$ cat src/rtl/matrix_row_arbiter.sv
// rtl/matrix_row_arbiter.sv - round-robin burst reader sharing the matrix row memory between two requesters
// One Avalon read outstanding at a time; each returned row is registered and pulsed to the granted requester.
module matrix_row_arbiter #(
  parameter int ADDR_W    = 32,
  parameter int DATA_W    = 64,
  parameter int ROWS      = 8,
  parameter int BASE_ADDR = 0,
  parameter int TIMEOUT   = 64
) (
  input  logic              clk,
  input  logic              reset_n,
  input  logic              req0_valid,
  input  logic [2:0]        req0_row,
  input  logic [3:0]        req0_count,
  output logic              req0_ready,
  input  logic              req1_valid,
  input  logic [2:0]        req1_row,
  input  logic [3:0]        req1_count,
  output logic              req1_ready,
  output logic              rsp0_valid,
  output logic [DATA_W-1:0] rsp0_data,
  output logic [2:0]        rsp0_row,
  output logic              rsp0_last,
  output logic              rsp0_err,
  output logic              rsp1_valid,
  output logic [DATA_W-1:0] rsp1_data,
  output logic [2:0]        rsp1_row,
  output logic              rsp1_last,
  output logic              rsp1_err,
  output logic [ADDR_W-1:0] avm_address,
  output logic              avm_read,
  input  logic [DATA_W-1:0] avm_readdata,
  input  logic              avm_readdatavalid,
  input  logic              avm_waitrequest,
  output logic              busy
);

  localparam int               TMR_W    = $clog2(TIMEOUT) + 1;
  localparam logic [3:0]       MAX_CNT  = 4'(ROWS);
  localparam logic [2:0]       LAST_ROW = 3'(ROWS - 1);
  localparam logic [TMR_W-1:0] TMR_LAST = TMR_W'(TIMEOUT - 1);

  typedef enum logic [1:0] {S_IDLE, S_ISSUE, S_WAIT_RD} state_t;

  state_t              r_state;
  logic                r_last_grant;
  logic                r_owner;
  logic [2:0]          r_cur_row;
  logic [3:0]          r_remaining;
  logic [TMR_W-1:0]    r_timer;
  logic                r_avm_read;
  logic [ADDR_W-1:0]   r_avm_address;
  logic                r_rsp_valid;
  logic [DATA_W-1:0]   r_rsp_data;
  logic [2:0]          r_rsp_row;
  logic                r_rsp_last;
  logic                r_rsp_err;

  logic                w_idle;
  logic                w_grant0;
  logic                w_grant1;
  logic                w_any_grant;
  logic [2:0]          w_sel_row;
  logic [3:0]          w_sel_raw;
  logic [3:0]          w_sel_cnt;
  logic [2:0]          w_next_row;

  function automatic logic [ADDR_W-1:0] f_row_addr(input logic [2:0] row);
    return ADDR_W'(BASE_ADDR) + ADDR_W'(row);
  endfunction

  // Tie goes to the requester that was not granted last.
  assign w_idle      = reset_n && (r_state == S_IDLE);
  assign w_grant0    = w_idle && req0_valid && (!req1_valid || r_last_grant);
  assign w_grant1    = w_idle && req1_valid && (!req0_valid || !r_last_grant);
  assign w_any_grant = w_grant0 || w_grant1;
  assign w_sel_row   = w_grant1 ? req1_row : req0_row;
  assign w_sel_raw   = w_grant1 ? req1_count : req0_count;
  assign w_sel_cnt   = (w_sel_raw > MAX_CNT) ? MAX_CNT : w_sel_raw;
  assign w_next_row  = (r_cur_row == LAST_ROW) ? 3'd0 : r_cur_row + 3'd1;

  always_ff @(posedge clk) begin
    if (!reset_n) begin
      r_state       <= S_IDLE;
      r_last_grant  <= 1'b1;
      r_owner       <= 1'b0;
      r_cur_row     <= 3'd0;
      r_remaining   <= 4'd0;
      r_timer       <= '0;
      r_avm_read    <= 1'b0;
      r_avm_address <= ADDR_W'(BASE_ADDR);
      r_rsp_valid   <= 1'b0;
      r_rsp_data    <= '0;
      r_rsp_row     <= 3'd0;
      r_rsp_last    <= 1'b0;
      r_rsp_err     <= 1'b0;
    end else begin
      r_rsp_valid <= 1'b0;
      r_rsp_last  <= 1'b0;
      r_rsp_err   <= 1'b0;
      case (r_state)
        S_IDLE: begin
          if (w_any_grant) begin
            r_last_grant <= w_grant1;
            r_owner      <= w_grant1;
            r_cur_row    <= w_sel_row;
            r_remaining  <= w_sel_cnt;
            if (w_sel_cnt == 4'd0) begin
              r_rsp_valid <= 1'b1;
              r_rsp_last  <= 1'b1;
              r_rsp_err   <= 1'b1;
              r_rsp_data  <= '0;
              r_rsp_row   <= w_sel_row;
            end else begin
              r_state       <= S_ISSUE;
              r_avm_read    <= 1'b1;
              r_avm_address <= f_row_addr(w_sel_row);
            end
          end
        end
        S_ISSUE: begin
          if (!avm_waitrequest) begin
            r_avm_read <= 1'b0;
            r_timer    <= '0;
            r_state    <= S_WAIT_RD;
          end
        end
        S_WAIT_RD: begin
          if (avm_readdatavalid) begin
            r_rsp_valid <= 1'b1;
            r_rsp_data  <= avm_readdata;
            r_rsp_row   <= r_cur_row;
            r_rsp_last  <= (r_remaining == 4'd1);
            r_cur_row   <= w_next_row;
            r_remaining <= r_remaining - 4'd1;
            if (r_remaining == 4'd1) begin
              r_state <= S_IDLE;
            end else begin
              r_state       <= S_ISSUE;
              r_avm_read    <= 1'b1;
              r_avm_address <= f_row_addr(w_next_row);
            end
          end else if (r_timer == TMR_LAST) begin
            // Slave went silent: close the burst with an error beat and drop the remaining rows.
            r_rsp_valid <= 1'b1;
            r_rsp_last  <= 1'b1;
            r_rsp_err   <= 1'b1;
            r_rsp_data  <= '0;
            r_rsp_row   <= r_cur_row;
            r_remaining <= 4'd0;
            r_state     <= S_IDLE;
          end else begin
            r_timer <= r_timer + TMR_W'(1);
          end
        end
        default: r_state <= S_IDLE;
      endcase
    end
  end

  assign req0_ready  = w_grant0;
  assign req1_ready  = w_grant1;
  assign rsp0_valid  = r_rsp_valid && !r_owner;
  assign rsp1_valid  = r_rsp_valid && r_owner;
  assign rsp0_last   = rsp0_valid && r_rsp_last;
  assign rsp1_last   = rsp1_valid && r_rsp_last;
  assign rsp0_err    = rsp0_valid && r_rsp_err;
  assign rsp1_err    = rsp1_valid && r_rsp_err;
  assign rsp0_data   = r_rsp_data;
  assign rsp1_data   = r_rsp_data;
  assign rsp0_row    = r_rsp_row;
  assign rsp1_row    = r_rsp_row;
  assign avm_read    = r_avm_read;
  assign avm_address = r_avm_address;
  assign busy        = (r_state != S_IDLE);

endmodule

$ cat config.mk
export PLATFORM = asap7
export DESIGN_NAME = matrix_row_arbiter
export DESIGN_NICKNAME = d
export VERILOG_FILES = /design/src/rtl/matrix_row_arbiter.sv
export SDC_FILE = /design/constraint.sdc
export NUM_CORES = 1
export LEC_CHECK = 0
export BUFFER_PORTS_ARGS = -buffer_cell BUFx2_ASAP7_75t_R
export CELL_PAD_IN_SITES_DETAIL_PLACEMENT = 0
export CELL_PAD_IN_SITES_GLOBAL_PLACEMENT = 2
export CORE_ASPECT_RATIO = 0.9
export CORE_MARGIN = 2
export CORE_UTILIZATION = 27
export CORNER = BC
export CTS_CLUSTER_SIZE = 16
export DETAILED_ROUTE_END_ITERATION = 10
export GPL_TIMING_DRIVEN = 0
export PLACE_DENSITY_LB_ADDON = 0.1
export SETUP_SLACK_MARGIN = 50.0
export SYNTH_ARGS = -nofsm -noshare
export SYNTH_HDL_FRONTEND = slang
export SYNTH_SLANG_ARGS = --single-unit
$ cat constraint.sdc
# times in ps, capacitances in fF
create_clock -name clk -period 230 [get_ports clk]
set_input_delay 57.5 -clock clk [delete_from_list [all_inputs] [get_ports clk]]
set_output_delay 57.5 -clock clk [all_outputs]
set_load 0.5 [all_outputs]
======== Yosys cells after proc, flatten, opt, wreduce, memory -nomap -nowiden ========
Index checks and enable logic that the tools add are counted.
word-level totals
  flip-flop bits (word level) ............. 121
  input bits .............................. 84
  output and inout bits ................... 176
  logic and storage cells ................. 115
operators by class
  $add $sub $neg .......................... 3
  magnitude comparators ................... 1
  eq/ne operators ......................... 14
  multiplexer cells ....................... 52
  reduce and logical (&&, ||, !) cells .... 32
operators with widths
  cell                   number
  $mux W64               4
  $mux W32               4
  $pmux W64 S2           1
  $pmux W32 S2           1
  $mux W3                8
  $mux W7                3
  $mux W4                5
  $ne A2 B2 Y1 const B   7
  $pmux W7 S2            1
  $mux W1                12
  $pmux W3 S2            2
  $reduce_and A4 Y1      3
  $logic_and A1 B1 Y1    11
  $mux W2                5
  $pmux W4 S2            1
  $add A7 B1 Y7 const B  1
  $eq A7 B6 Y1 const B   1
  $pmux W1 S2            3
  $pmux W2 S3            1
  $reduce_and A3 Y1      2
  $reduce_and A6 Y1      1
  $reduce_bool A2 Y1     3
  $reduce_and A5 Y1      1
  $eq A4 B1 Y1 const B   1
  other kinds (15)       20

======== Logic depth before layout (Yosys ltp) ========
Gate-level depths: netlist of run 1.
  depth after elaboration ................. 11
  depth in mapped cells ................... 9
  mapped depth without buffers ............ 7

======== Worst setup path before layout of run 1 ========
No wires, ideal clock.
  kind .................................... reg2reg
  from .................................... register r_timer[2]
  to ...................................... register r_rsp_data[14], in the netlist rsp0_data[14]
  setup time .............................. 9.2 ps
  arrival time ............................ 205.6 ps
  required time ........................... 220.8 ps
  setup slack ............................. 15.3 ps
  cell stages (with the launch flop) ...... 7
  path buffers ............................ 1
  clock period less this slack ............ 214.7 ps
  cell sequence ........................... DFFHQNx1 OR5x1 OR3x2 AO21x2 AND3x4 BUFx6f AO32x1
on the way
  cells in the longest elaborated chain, start to end .. 3
RTL lines
  item                         line  RTL
  start: declaration           50    logic [TMR_W-1:0] r_timer;
  start signal: assignment     153   r_timer <= r_timer + TMR_W'(1);
  $eq A7 B6 Y1                 143   end else if (r_timer == TMR_LAST) begin
  $ne A3 B3 Y1 (no line)       --
  $reduce_and A4 Y1 (no line)  --
  end signal: assignment       131   r_rsp_data <= avm_readdata;
  end: declaration             54    logic [DATA_W-1:0] r_rsp_data;
No other way between the ends.
A chain may end at the register's enable or synchronous reset.

======== Worst setup path in the final report of run 1 ========
  from .................................... register r_state[0]
  to ...................................... output req0_ready
on the way
  cells in the longest elaborated chain, start to end .. 4
RTL lines
  item                               line  RTL
  start: declaration                 45    state_t r_state;
  start signal: assignment           84    r_state <= S_IDLE;
  start signal: assignment           115   r_state <= S_ISSUE;
  start signal: assignment           125   r_state <= S_WAIT_RD;
  $logic_not A2 Y1                   73    assign w_idle = reset_n && (r_state == S_IDLE);
  $logic_and A1 B1 Y1                73
  $logic_and A1 B1 Y1 (2 in series)  74    assign w_grant0 = w_idle && req0_valid && (!req1_valid || r_last_grant);
  end: declaration                   15    output logic req0_ready,
No other way between the ends.

==> results of run 1 <==
cells in the mapped netlist, types with 5 or more instances:
cell type | n | share of area
AOI21x1 | 5 | 0.0092
OA211x2 | 12 | 0.022
AND3x1 | 14 | 0.019
OR3x1 | 10 | 0.014
NOR2x1 | 9 | 0.012
AO21x1 | 14 | 0.019
AND2x2 | 11 | 0.015
DFFHQNx1 | 92 | 0.42
BUFx2 | 116 | 0.13
NAND2x1 | 13 | 0.018
AO32x1 | 65 | 0.12
BUFx6f | 7 | 0.016
AND4x1 | 11 | 0.018
OA21x2 | 17 | 0.027
AOI211x1 | 5 | 0.014
INVx1 | 100 | 0.069
repair_timing:
action | 4_1_cts | 5_1_grt
setup buffers | 23 | 21
resized for setup | 190 | 60
pin swaps | 25 | 41
setup endpoints to repair | 165 | 166
gates cloned | 1 | 6
worst max-delay path by stage:
stage               start            end  slack [ps]  cells after the start
2_1_floorplan  r_timer[2]  rsp0_data[14]          18                      6
3_3_place_gp      reset_n  rsp0_data[49]         -15                      9
3_5_place_dp      reset_n  rsp0_data[49]         -14                      9
4_1_cts        r_state[0]     req0_ready          -8                      6
5_1_grt        r_state[0]     req0_ready         -14                      6
6_report       r_state[0]     req0_ready          -7                      6
state kept, by name, indices dropped and copies added (netlist names), 2 cells and up:
| name | flops |
|---|---|
| r_state | 2 |
| rsp0_data | 64 |
| rsp0_row | 3 |
| avm_address | 3 |
| r_remaining | 4 |
| r_cur_row | 3 |
| r_timer | 7 |
cell type report:
| type | instances | area (um2) |
|---|---|---|
| sequential | 92 | 26.8 |
| multi-input combinational | 210 | 23.4 |
| timing repair buffer | 280 | 23.8 |
| tie | 29 | 1.27 |
| clock inverter | 4 | 0.627 |
| tap | 106 | 3.09 |
| fill | 1239 | 133 |
| buffer | 127 | 11.2 |
| inverter | 100 | 5.03 |
| clock buffer | 11 | 1.79 |
worst max-delay path: cells and delay by family (launching register included):
family                 cells  cell delay [ps]
buffers and inverters      4               54
and+or+nand+nor            1               10
DFF                        1               40
AOI/OAI and AO/OA          1               25
per-layer routing:
metal	share of wire	global-route usage	vias up
M4	0.082	0.0300	176
M6	0	0	0
M3	0.42	0.119	366
M7	0	0	-
M2	0.39	0.135	2872
M5	0.11	0.0411	2
M1	-	-	2314
through the flow:
stage               setup WS [ps]  area [um2]  setup TNS, ps   util  cells
floorplan                    18.5        65.0              0      -    557
global placement            -14.7        84.9           -817  0.369    893
detailed placement          -14.4        84.9           -806  0.369    893
CTS                         -8.39        93.1          -10.4  0.404    932
global route                -13.6        97.1          -22.4  0.421    959
finish                      -6.69        97.1          -7.44  0.421    959
kinds of logic (layout without fill, tap and decap cells):
logic type / Yosys count / after routing / synth area share
buf+inv: 227 / 522 / 0.223
compound gates: 128 / 128 / 0.232
flops: 92 / 92 / 0.422
simple gates: 79 / 80 / 0.118
xor+xnor: 2 / 2 / 0.00504
other cells: 1 / 29 / 0.000688
power by group through the flow:
stage	combinational, mW	clock (mW)	sequential [mW]
6_report	0.383	0.452	0.657
5_1_grt	0.401	0.478	0.658
4_1_cts	0.342	0.461	0.656
3_5_place_dp	0.294	0	0.681
3_3_place_gp	0.293	0	0.681
2_1_floorplan	0.206	0	0.679
==> results_dict.tcl, run 1 <==
set metrics [dict create \
    cts_tree "built" \
    worstSkewPairLatency_ps 49 \
    combPwrFrac 0.257 \
    cts_max_level 3 \
    hold_end "rsp0_data[19]" \
    internal_power_mw 1.09 \
    finalSetupViolations 2 \
    regToRegSetupSlack_ps 11 \
    drt-m2-wl_um 839 \
    reg2regPathDepth 9 \
    drt_pass1_iterations 4 \
    holdPathStages 2 \
    min_path_type "in2reg" \
    die_h_um 18.6 \
    power.total_mw 1.49 \
    syn_area_um2 63.6 \
    final_cell_mix "199 x BUFx2, 169 x BUFx3, 91 x DFFHQNx1" \
    grt_usage 0.0657 \
    cp-end-kind "output port" \
    hpwl_um 1740 \
    rsz0062_at_grt "yes" \
    holdCritStartpoint "avm_readdata[19]" \
    seqPwrFrac 0.440 \
    die_w_um 20.2 \
    fp-row-count 53 \
    tightest_slew_ps 64.0 \
    synthDistinctLibCells 29 \
    core_area_um2 230 \
    p_sw_frac 0.269 \
    ys_ff_latch 92 \
    leakage_nw 73.4 \
    cts.sinks 92 \
    routed-wl-m3_um 903 \
    finalNetCount 933 \
    synth_warnings 1 \
    drt_wl_total_um 2150 \
    port_buffers 230 \
    arrival_ps 179 \
    p_sw_uw 401 \
    diodes 0 \
    p_clk_frac 0.303 \
    layout_commonest_cell "BUFx2" \
    hold_viol_final 0 \
    synthCells 529 \
    maxCapViolCount 0 \
    grt_pass1_wl_um 3060 \
    initial_utilization 0.276 \
    report.final.slew_viol_count 0 \
    post-route-drc-count 0 \
    path_class "reg2out" \
    vias_per_cell 5.97 \
    timing.fmax_ghz 4.22 \
    period_needed_ps 237 \
    place.gp.congestion 0.536 \
    antenna_left 0 \
    worst_slack_ps -6.69 \
    relSlewSlack 0.800 \
    avgSynthCellArea_um2 0.120 \
    fin_crit_sh 1.03 \
    cts_inserted_buffers 9 \
    fin_skew_ps 3.02 \
    grt_max_degree 17 \
    critical_path_required_ps 173 \
    drt-initial-drc-count 114 \
    cts.clk_slew.worst_paths_ps 23 \
    cts_hold_buf 0 \
    critPathLaunchType "register" \
    worstPathCellList "BUFx6f > BUFx6f > AND3x1 > OA211x2 > BUFx3 > BUFx3" \
    max-clock-path-buffers 2 \
    io_pins 260 \
    synthArstFlopShare 0 \
    r2r_end "rsp0_data[47]" \
    status "finished with violations" \
    area_delta_synth_final_pct 52.6 \
    slowest_stage "DFFHQNx1" \
    ys.flop_type "DFFHQNx1" \
    powerDensity_nw_per_um2 15400 \
    violations "setup timing" \
    hold_slack_ps 19.4 \
    r2r_start "r_state[0]" \
    vdd_drop_max_mv 4.59 \
    die_area_um2 375 \
    wl_m4_um 176 \
    vias 5730 \
    ys_seq_area_frac 0.422 \
    grt_pass1_vias 5366 \
    wire_per_inst_um 2.24 \
    critPathMaxStageDelay_ps 40 \
    path_max_fanout 3 \
    grt_overflow 0 \
    root_buffer "BUFx4" \
    drive_above_1_share 0.621 \
]
(Power assumes the default switching activity.)
==> run 2, diff against run 1 <==
--- a/config.mk
+++ b/config.mk
@@ -16,6 +16,7 @@
 export DETAILED_ROUTE_END_ITERATION = 10
 export GPL_TIMING_DRIVEN = 0
 export PLACE_DENSITY_LB_ADDON = 0.1
+export REMOVE_ABC_BUFFERS = 1
 export SETUP_SLACK_MARGIN = 50.0
 export SYNTH_ARGS = -nofsm -noshare
 export SYNTH_HDL_FRONTEND = slang
==> run 2 against run 1 <==
Effect of this change:
- the flow now finishes without violations
- clock skew up 0.50 ps
- critical path type unchanged
- sequential power about the same
- hold slack got worse by 0.81 ps
- core utilization fell by 6.4 points
- largest cell class is now sequential cells
- critical path depth decreased by 2
==> results_dict.tcl, run 2 (synthesis gave the netlist of run 1 again) <==
set metrics [dict create \
    cts_tree "built" \
    report.final.slew_viol_count 0 \
    cp-end-kind "output port" \
    post-place-cells 768 \
    fin_skew_ps 3.53 \
    critical_path_required_ps 173 \
    cts_inserted_buffers 9 \
    post-route-drc-count 0 \
    power.total_mw 1.36 \
    holdPathStages 2 \
    seqCellArea_um2 26.9 \
    path_class "reg2out" \
    reg2regPathDepth 8 \
    grt_overflow 0 \
    place_area_um2 75.4 \
    drt-initial-drc-count 130 \
    cp-startpoint "r_state[1]" \
    min_path_type "in2reg" \
    fin_crit_sh 0.995 \
    r2r_start "r_state[0]" \
    status "finished, final reports clean" \
    critPathLaunchType "register" \
    leakage_nw 55.8 \
    vias 5182 \
    fin_cells 815 \
    hpwl_um 1590 \
    die_h_um 18.6 \
    antenna_left 0 \
    regToRegSetupSlack_ps 3 \
    drive_above_1_share 0.495 \
    diodes 0 \
    largest_reg_flops 64 \
    root_buffer "BUFx4" \
    vdd_drop_max_mv 4.53 \
    hold_end "rsp0_data[31]" \
    relSlewSlack 0.394 \
    powerDensity_nw_per_um2 16500 \
    die_area_um2 375 \
    finalNetCount 789 \
    cts.sinks 92 \
    grt_usage 0.0637 \
    worst_slack_ps 1.25 \
    core_area_um2 230 \
    rsz0062_at_grt "yes" \
    routed-wl-m3_um 845 \
    worstSkewPairLatency_ps 50 \
    layout_commonest_cell "BUFx2" \
    path_max_fanout 3 \
    tightest_slew_ps 194 \
    wl_m4_um 238 \
    timing.fmax_ghz 4.37 \
    cts.clk_slew.worst_paths_ps 24 \
    finalSetupViolations 0 \
    die_w_um 20.2 \
    fill_cells 1204 \
    arrival_ps 171 \
    hold_viol_final 0 \
    vias_per_cell 6.36 \
    io_pins 260 \
    hold_slack_ps 18.6 \
    drt_wl_total_um 2080 \
    grt_pass1_wl_um 2990 \
    max-clock-path-buffers 2 \
    fp-row-count 53 \
    initial_utilization 0.276 \
    final_cell_mix "221 x BUFx2, 93 x INVx1, 88 x DFFHQNx1" \
    r2r_end "rsp0_data[40]" \
    period_needed_ps 229 \
    drt_pass1_iterations 4 \
    timing.setup.tns_ps 0 \
    wire_per_inst_um 2.55 \
    fin_area_um2 82.4 \
    grt_max_degree 96 \
    cts_max_level 3 \
    area_delta_synth_final_pct 29.5 \
    port_buffers 230 \
    drt-m2-wl_um 860 \
    grt_pass1_vias 4740 \
    multi_input_area_um2 23.6 \
    holdCritStartpoint "avm_readdata[31]" \
    top_layer_used "M5" \
    final_core_util 0.358 \
    dp_slack_ps -196 \
    place.gp.congestion 0.533 \
    maxCapViolCount 0 \
]
==> run 2: worst max-delay path, stage by stage, from the launching register on <==
cell and delay [ps]:
DFFHQNx2 52, BUFx6f 18, AND3x1 11, OA211x2 27, BUFx3 14
==> run 2: worst max-delay path by stage <==
stage                     end  slack, ps
2_1_floorplan  r_remaining[0]        -57
3_3_place_gp    rsp0_data[49]       -195
3_5_place_dp    rsp0_data[50]       -196
4_1_cts            req0_ready         -4
5_1_grt            req0_ready         -6
6_report           req0_ready          1
==> run 2: cell type report <==
cell class              count  area share
flip-flops and latches     92       0.326
multi-input cells         212       0.287
repair buffers            261       0.254
inverters                 100      0.0547
well taps                 106      0.0375
clock buffers              10      0.0165
tie cells                  29      0.0154
clock inverters             5     0.00885
==> run 2: repair_timing <==
| item | CTS | global route |
|---|---|---|
| hold buffers | 0 | 0 |
| resized for setup | 57 | 5 |
| setup endpoints to repair | 101 | 107 |
| pin swaps | 49 | 23 |
| setup buffers | 25 | 4 |
| cloned | 3 | 0 |
==> run 2: metal layers <==
layer  GRT usage  vias to the layer above
M4        0.0382                      141
M7             0                        -
M6             0                        0
M1             -                     2029
M3         0.110                      361
M2         0.143                     2651
M5        0.0245                        0
==> run 2: power by group <==
part | switching [mW] | total, mW | leakage, nW | internal (mW)
registers | 0.0170 | 0.659 | 15.3 | 0.642
clock network | 0.233 | 0.403 | 1.55 | 0.170
logic | 0.140 | 0.297 | 39.0 | 0.157
==> run 3, diff against run 2 <==
==> constraint.sdc (replaced) <==
# times in ps, capacitances in fF
create_clock -name clk -period 250 [get_ports clk]
set_input_delay 37.5 -clock clk [delete_from_list [all_inputs] [get_ports clk]]
set_output_delay 37.5 -clock clk [all_outputs]
set_load 0.5 [all_outputs]
==> run 3 against run 2 <==
Effect of this change:
- sequential cell count unchanged
- setup slack improved by 28 ps
- combinational power about the same
- non-clock buffer count increased by 64
==> results_dict.tcl, run 3 (synthesis gave the netlist of run 1 again) <==
set metrics [dict create \
    status "finished, final reports clean" \
    core_area_um2 230 \
    leakage_nw 58.9 \
    die_w_um 20.2 \
    worstSkewPairLatency_ps 50 \
    internal_power_uw 909 \
    seqPwrFrac 0.476 \
    final_core_util 0.380 \
    post-route-drc-count 0 \
    drt-m2-wl_um 893 \
    cts.clk_slew.worst_paths_ps 23 \
    combPwrFrac 0.233 \
    vias_per_cell 6.30 \
    fin_cells 884 \
    report.final.slew_viol_count 0 \
    post-place-cells 768 \
    wl_m4_um 244 \
    cts_tree "built" \
    die_area_um2 375 \
    timing.fmax_ghz 4.53 \
    fp-row-count 53 \
    port_buffers 230 \
    powerDensity_nw_per_um2 14600 \
    cts_inserted_buffers 9 \
    p_sw_uw 365 \
    vias 5572 \
    fin_skew_ps 3.26 \
    tightest_slew_ps 257 \
    vdd_drop_max_mv 4.00 \
    initial_utilization 0.276 \
    relSlewSlack 0.197 \
    critPathLaunchType "register" \
    root_buffer "BUFx4" \
    cts_max_level 3 \
    drive_above_1_share 0.530 \
    drt_wl_total_um 2190 \
    layout_commonest_cell "BUFx2" \
    cp-end-kind "register" \
    hold_slack_ps 10.6 \
    grt_pass1_wl_um 3180 \
    place.gp.congestion 0.533 \
    timing.setup.tns_ps 0 \
    min_path_type "in2reg" \
    io_pins 260 \
    fill_cells 1183 \
    finalNetCount 858 \
    antenna_left 0 \
    critical_path_required_ps 291 \
    rsz0062_at_grt "yes" \
    grt_max_degree 100 \
    largest_reg_flops 64 \
    max-clock-path-buffers 2 \
    drt-initial-drc-count 127 \
    path_class "reg2reg" \
    path_max_fanout 8 \
    routed-wl-m3_um 928 \
    area_delta_synth_final_pct 37.5 \
    grt_usage 0.0669 \
    grt_overflow 0 \
    die_h_um 18.6 \
    p_clk_frac 0.291 \
    diodes 0 \
    arrival_ps 261 \
    hold_viol_final 0 \
    grt_pass1_vias 5125 \
    maxCapViolCount 0 \
    finalSetupViolations 0 \
    fin_crit_sh 0.882 \
    period_needed_ps 221 \
    cts.sinks 92 \
    hpwl_um 1590 \
    top_layer_used "M5" \
    p_sw_frac 0.286 \
    drt_pass1_iterations 4 \
    final_cell_mix "291 x BUFx2, 99 x INVx1, 89 x DFFHQNx1" \
    wire_per_inst_um 2.47 \
]
-- run 3: cell count changes in the layout (fill, tap and decap cells not counted), sizes merged --
cell | before | now
BUF | 271 | 335
AND3 | 18 | 22
AO21 | 16 | 17
-- run 3: worst max-delay path, cell delays in order, from the launching register on --
cell and delay [ps]:
DFFHQNx2 52, NAND3x2 19, AO211x2 27, BUFx3 16, OR2x2 13, AO21x2 17
BUFx6f 15, AND3x4 26, AO32x1 20
-- run 3: worst paths after layout --
path | endpoint | slack, ps | cells past startpoint | startpoint
worst max-delay path | rsp0_data[3] | 29 | 8 | r_state[1]
worst min-delay path | rsp0_data[31] | 11 | 3 | avm_readdata[31]
worst max register to register | rsp0_data[3] | 29 | 8 | r_state[1]
worst min register to register | r_timer[6] | 37 | 1 | r_timer[6]
-- run 3: repair_timing --
action / in CTS / in global routing
pin swaps: 56 / 40
setup buffers: 21 / 8
endpoints found under the hold margin: 61 / 3
gates resized for setup: 28 / 17
cloned: 8 / 0
setup endpoints to repair: 94 / 91
hold buffers: 61 / 3
-- run 3: power groups by stage --
stage / combinational, mW / clock, mW / sequential, mW
5_1_grt: 0.313 / 0.396 / 0.607
2_1_floorplan: 0.137 / 0 / 0.632
6_report: 0.297 / 0.371 / 0.606
3_3_place_gp: 0.225 / 0 / 0.635
4_1_cts: 0.282 / 0.381 / 0.606
3_5_place_dp: 0.226 / 0 / 0.635
-- run 3: layer usage --
metal,vias to the layer above,track usage
M7,-,0
M6,0,0
M5,0,0.0205
M4,132,0.0379
M3,357,0.121
M2,2906,0.150
M1,2177,-
-- run 3: area by class of cell --
class | instances | area, um2 | share of cell area
sequential | 92 | 26.9 | 0.307
timing repair buffer | 325 | 25.2 | 0.289
multi-input combinational | 217 | 24.5 | 0.280
inverter | 100 | 4.40 | 0.0504
tap | 106 | 3.09 | 0.0354
clock buffer | 10 | 1.36 | 0.0155
tie | 29 | 1.27 | 0.0145
clock inverter | 5 | 0.729 | 0.00834
-- run 3: per-stage QoR --
stage / cell area (um2) / worst slack, ps / power, mW
after CTS: 85.7 / 24.6 / 1.27
final: 87.4 / 29.5 / 1.27
after global placement: 74.9 / -155 / 0.860
after detailed placement: 75.4 / -156 / 0.861
after global routing: 87.4 / 23.6 / 1.32
after floorplan: 55.0 / -36.7 / 0.769
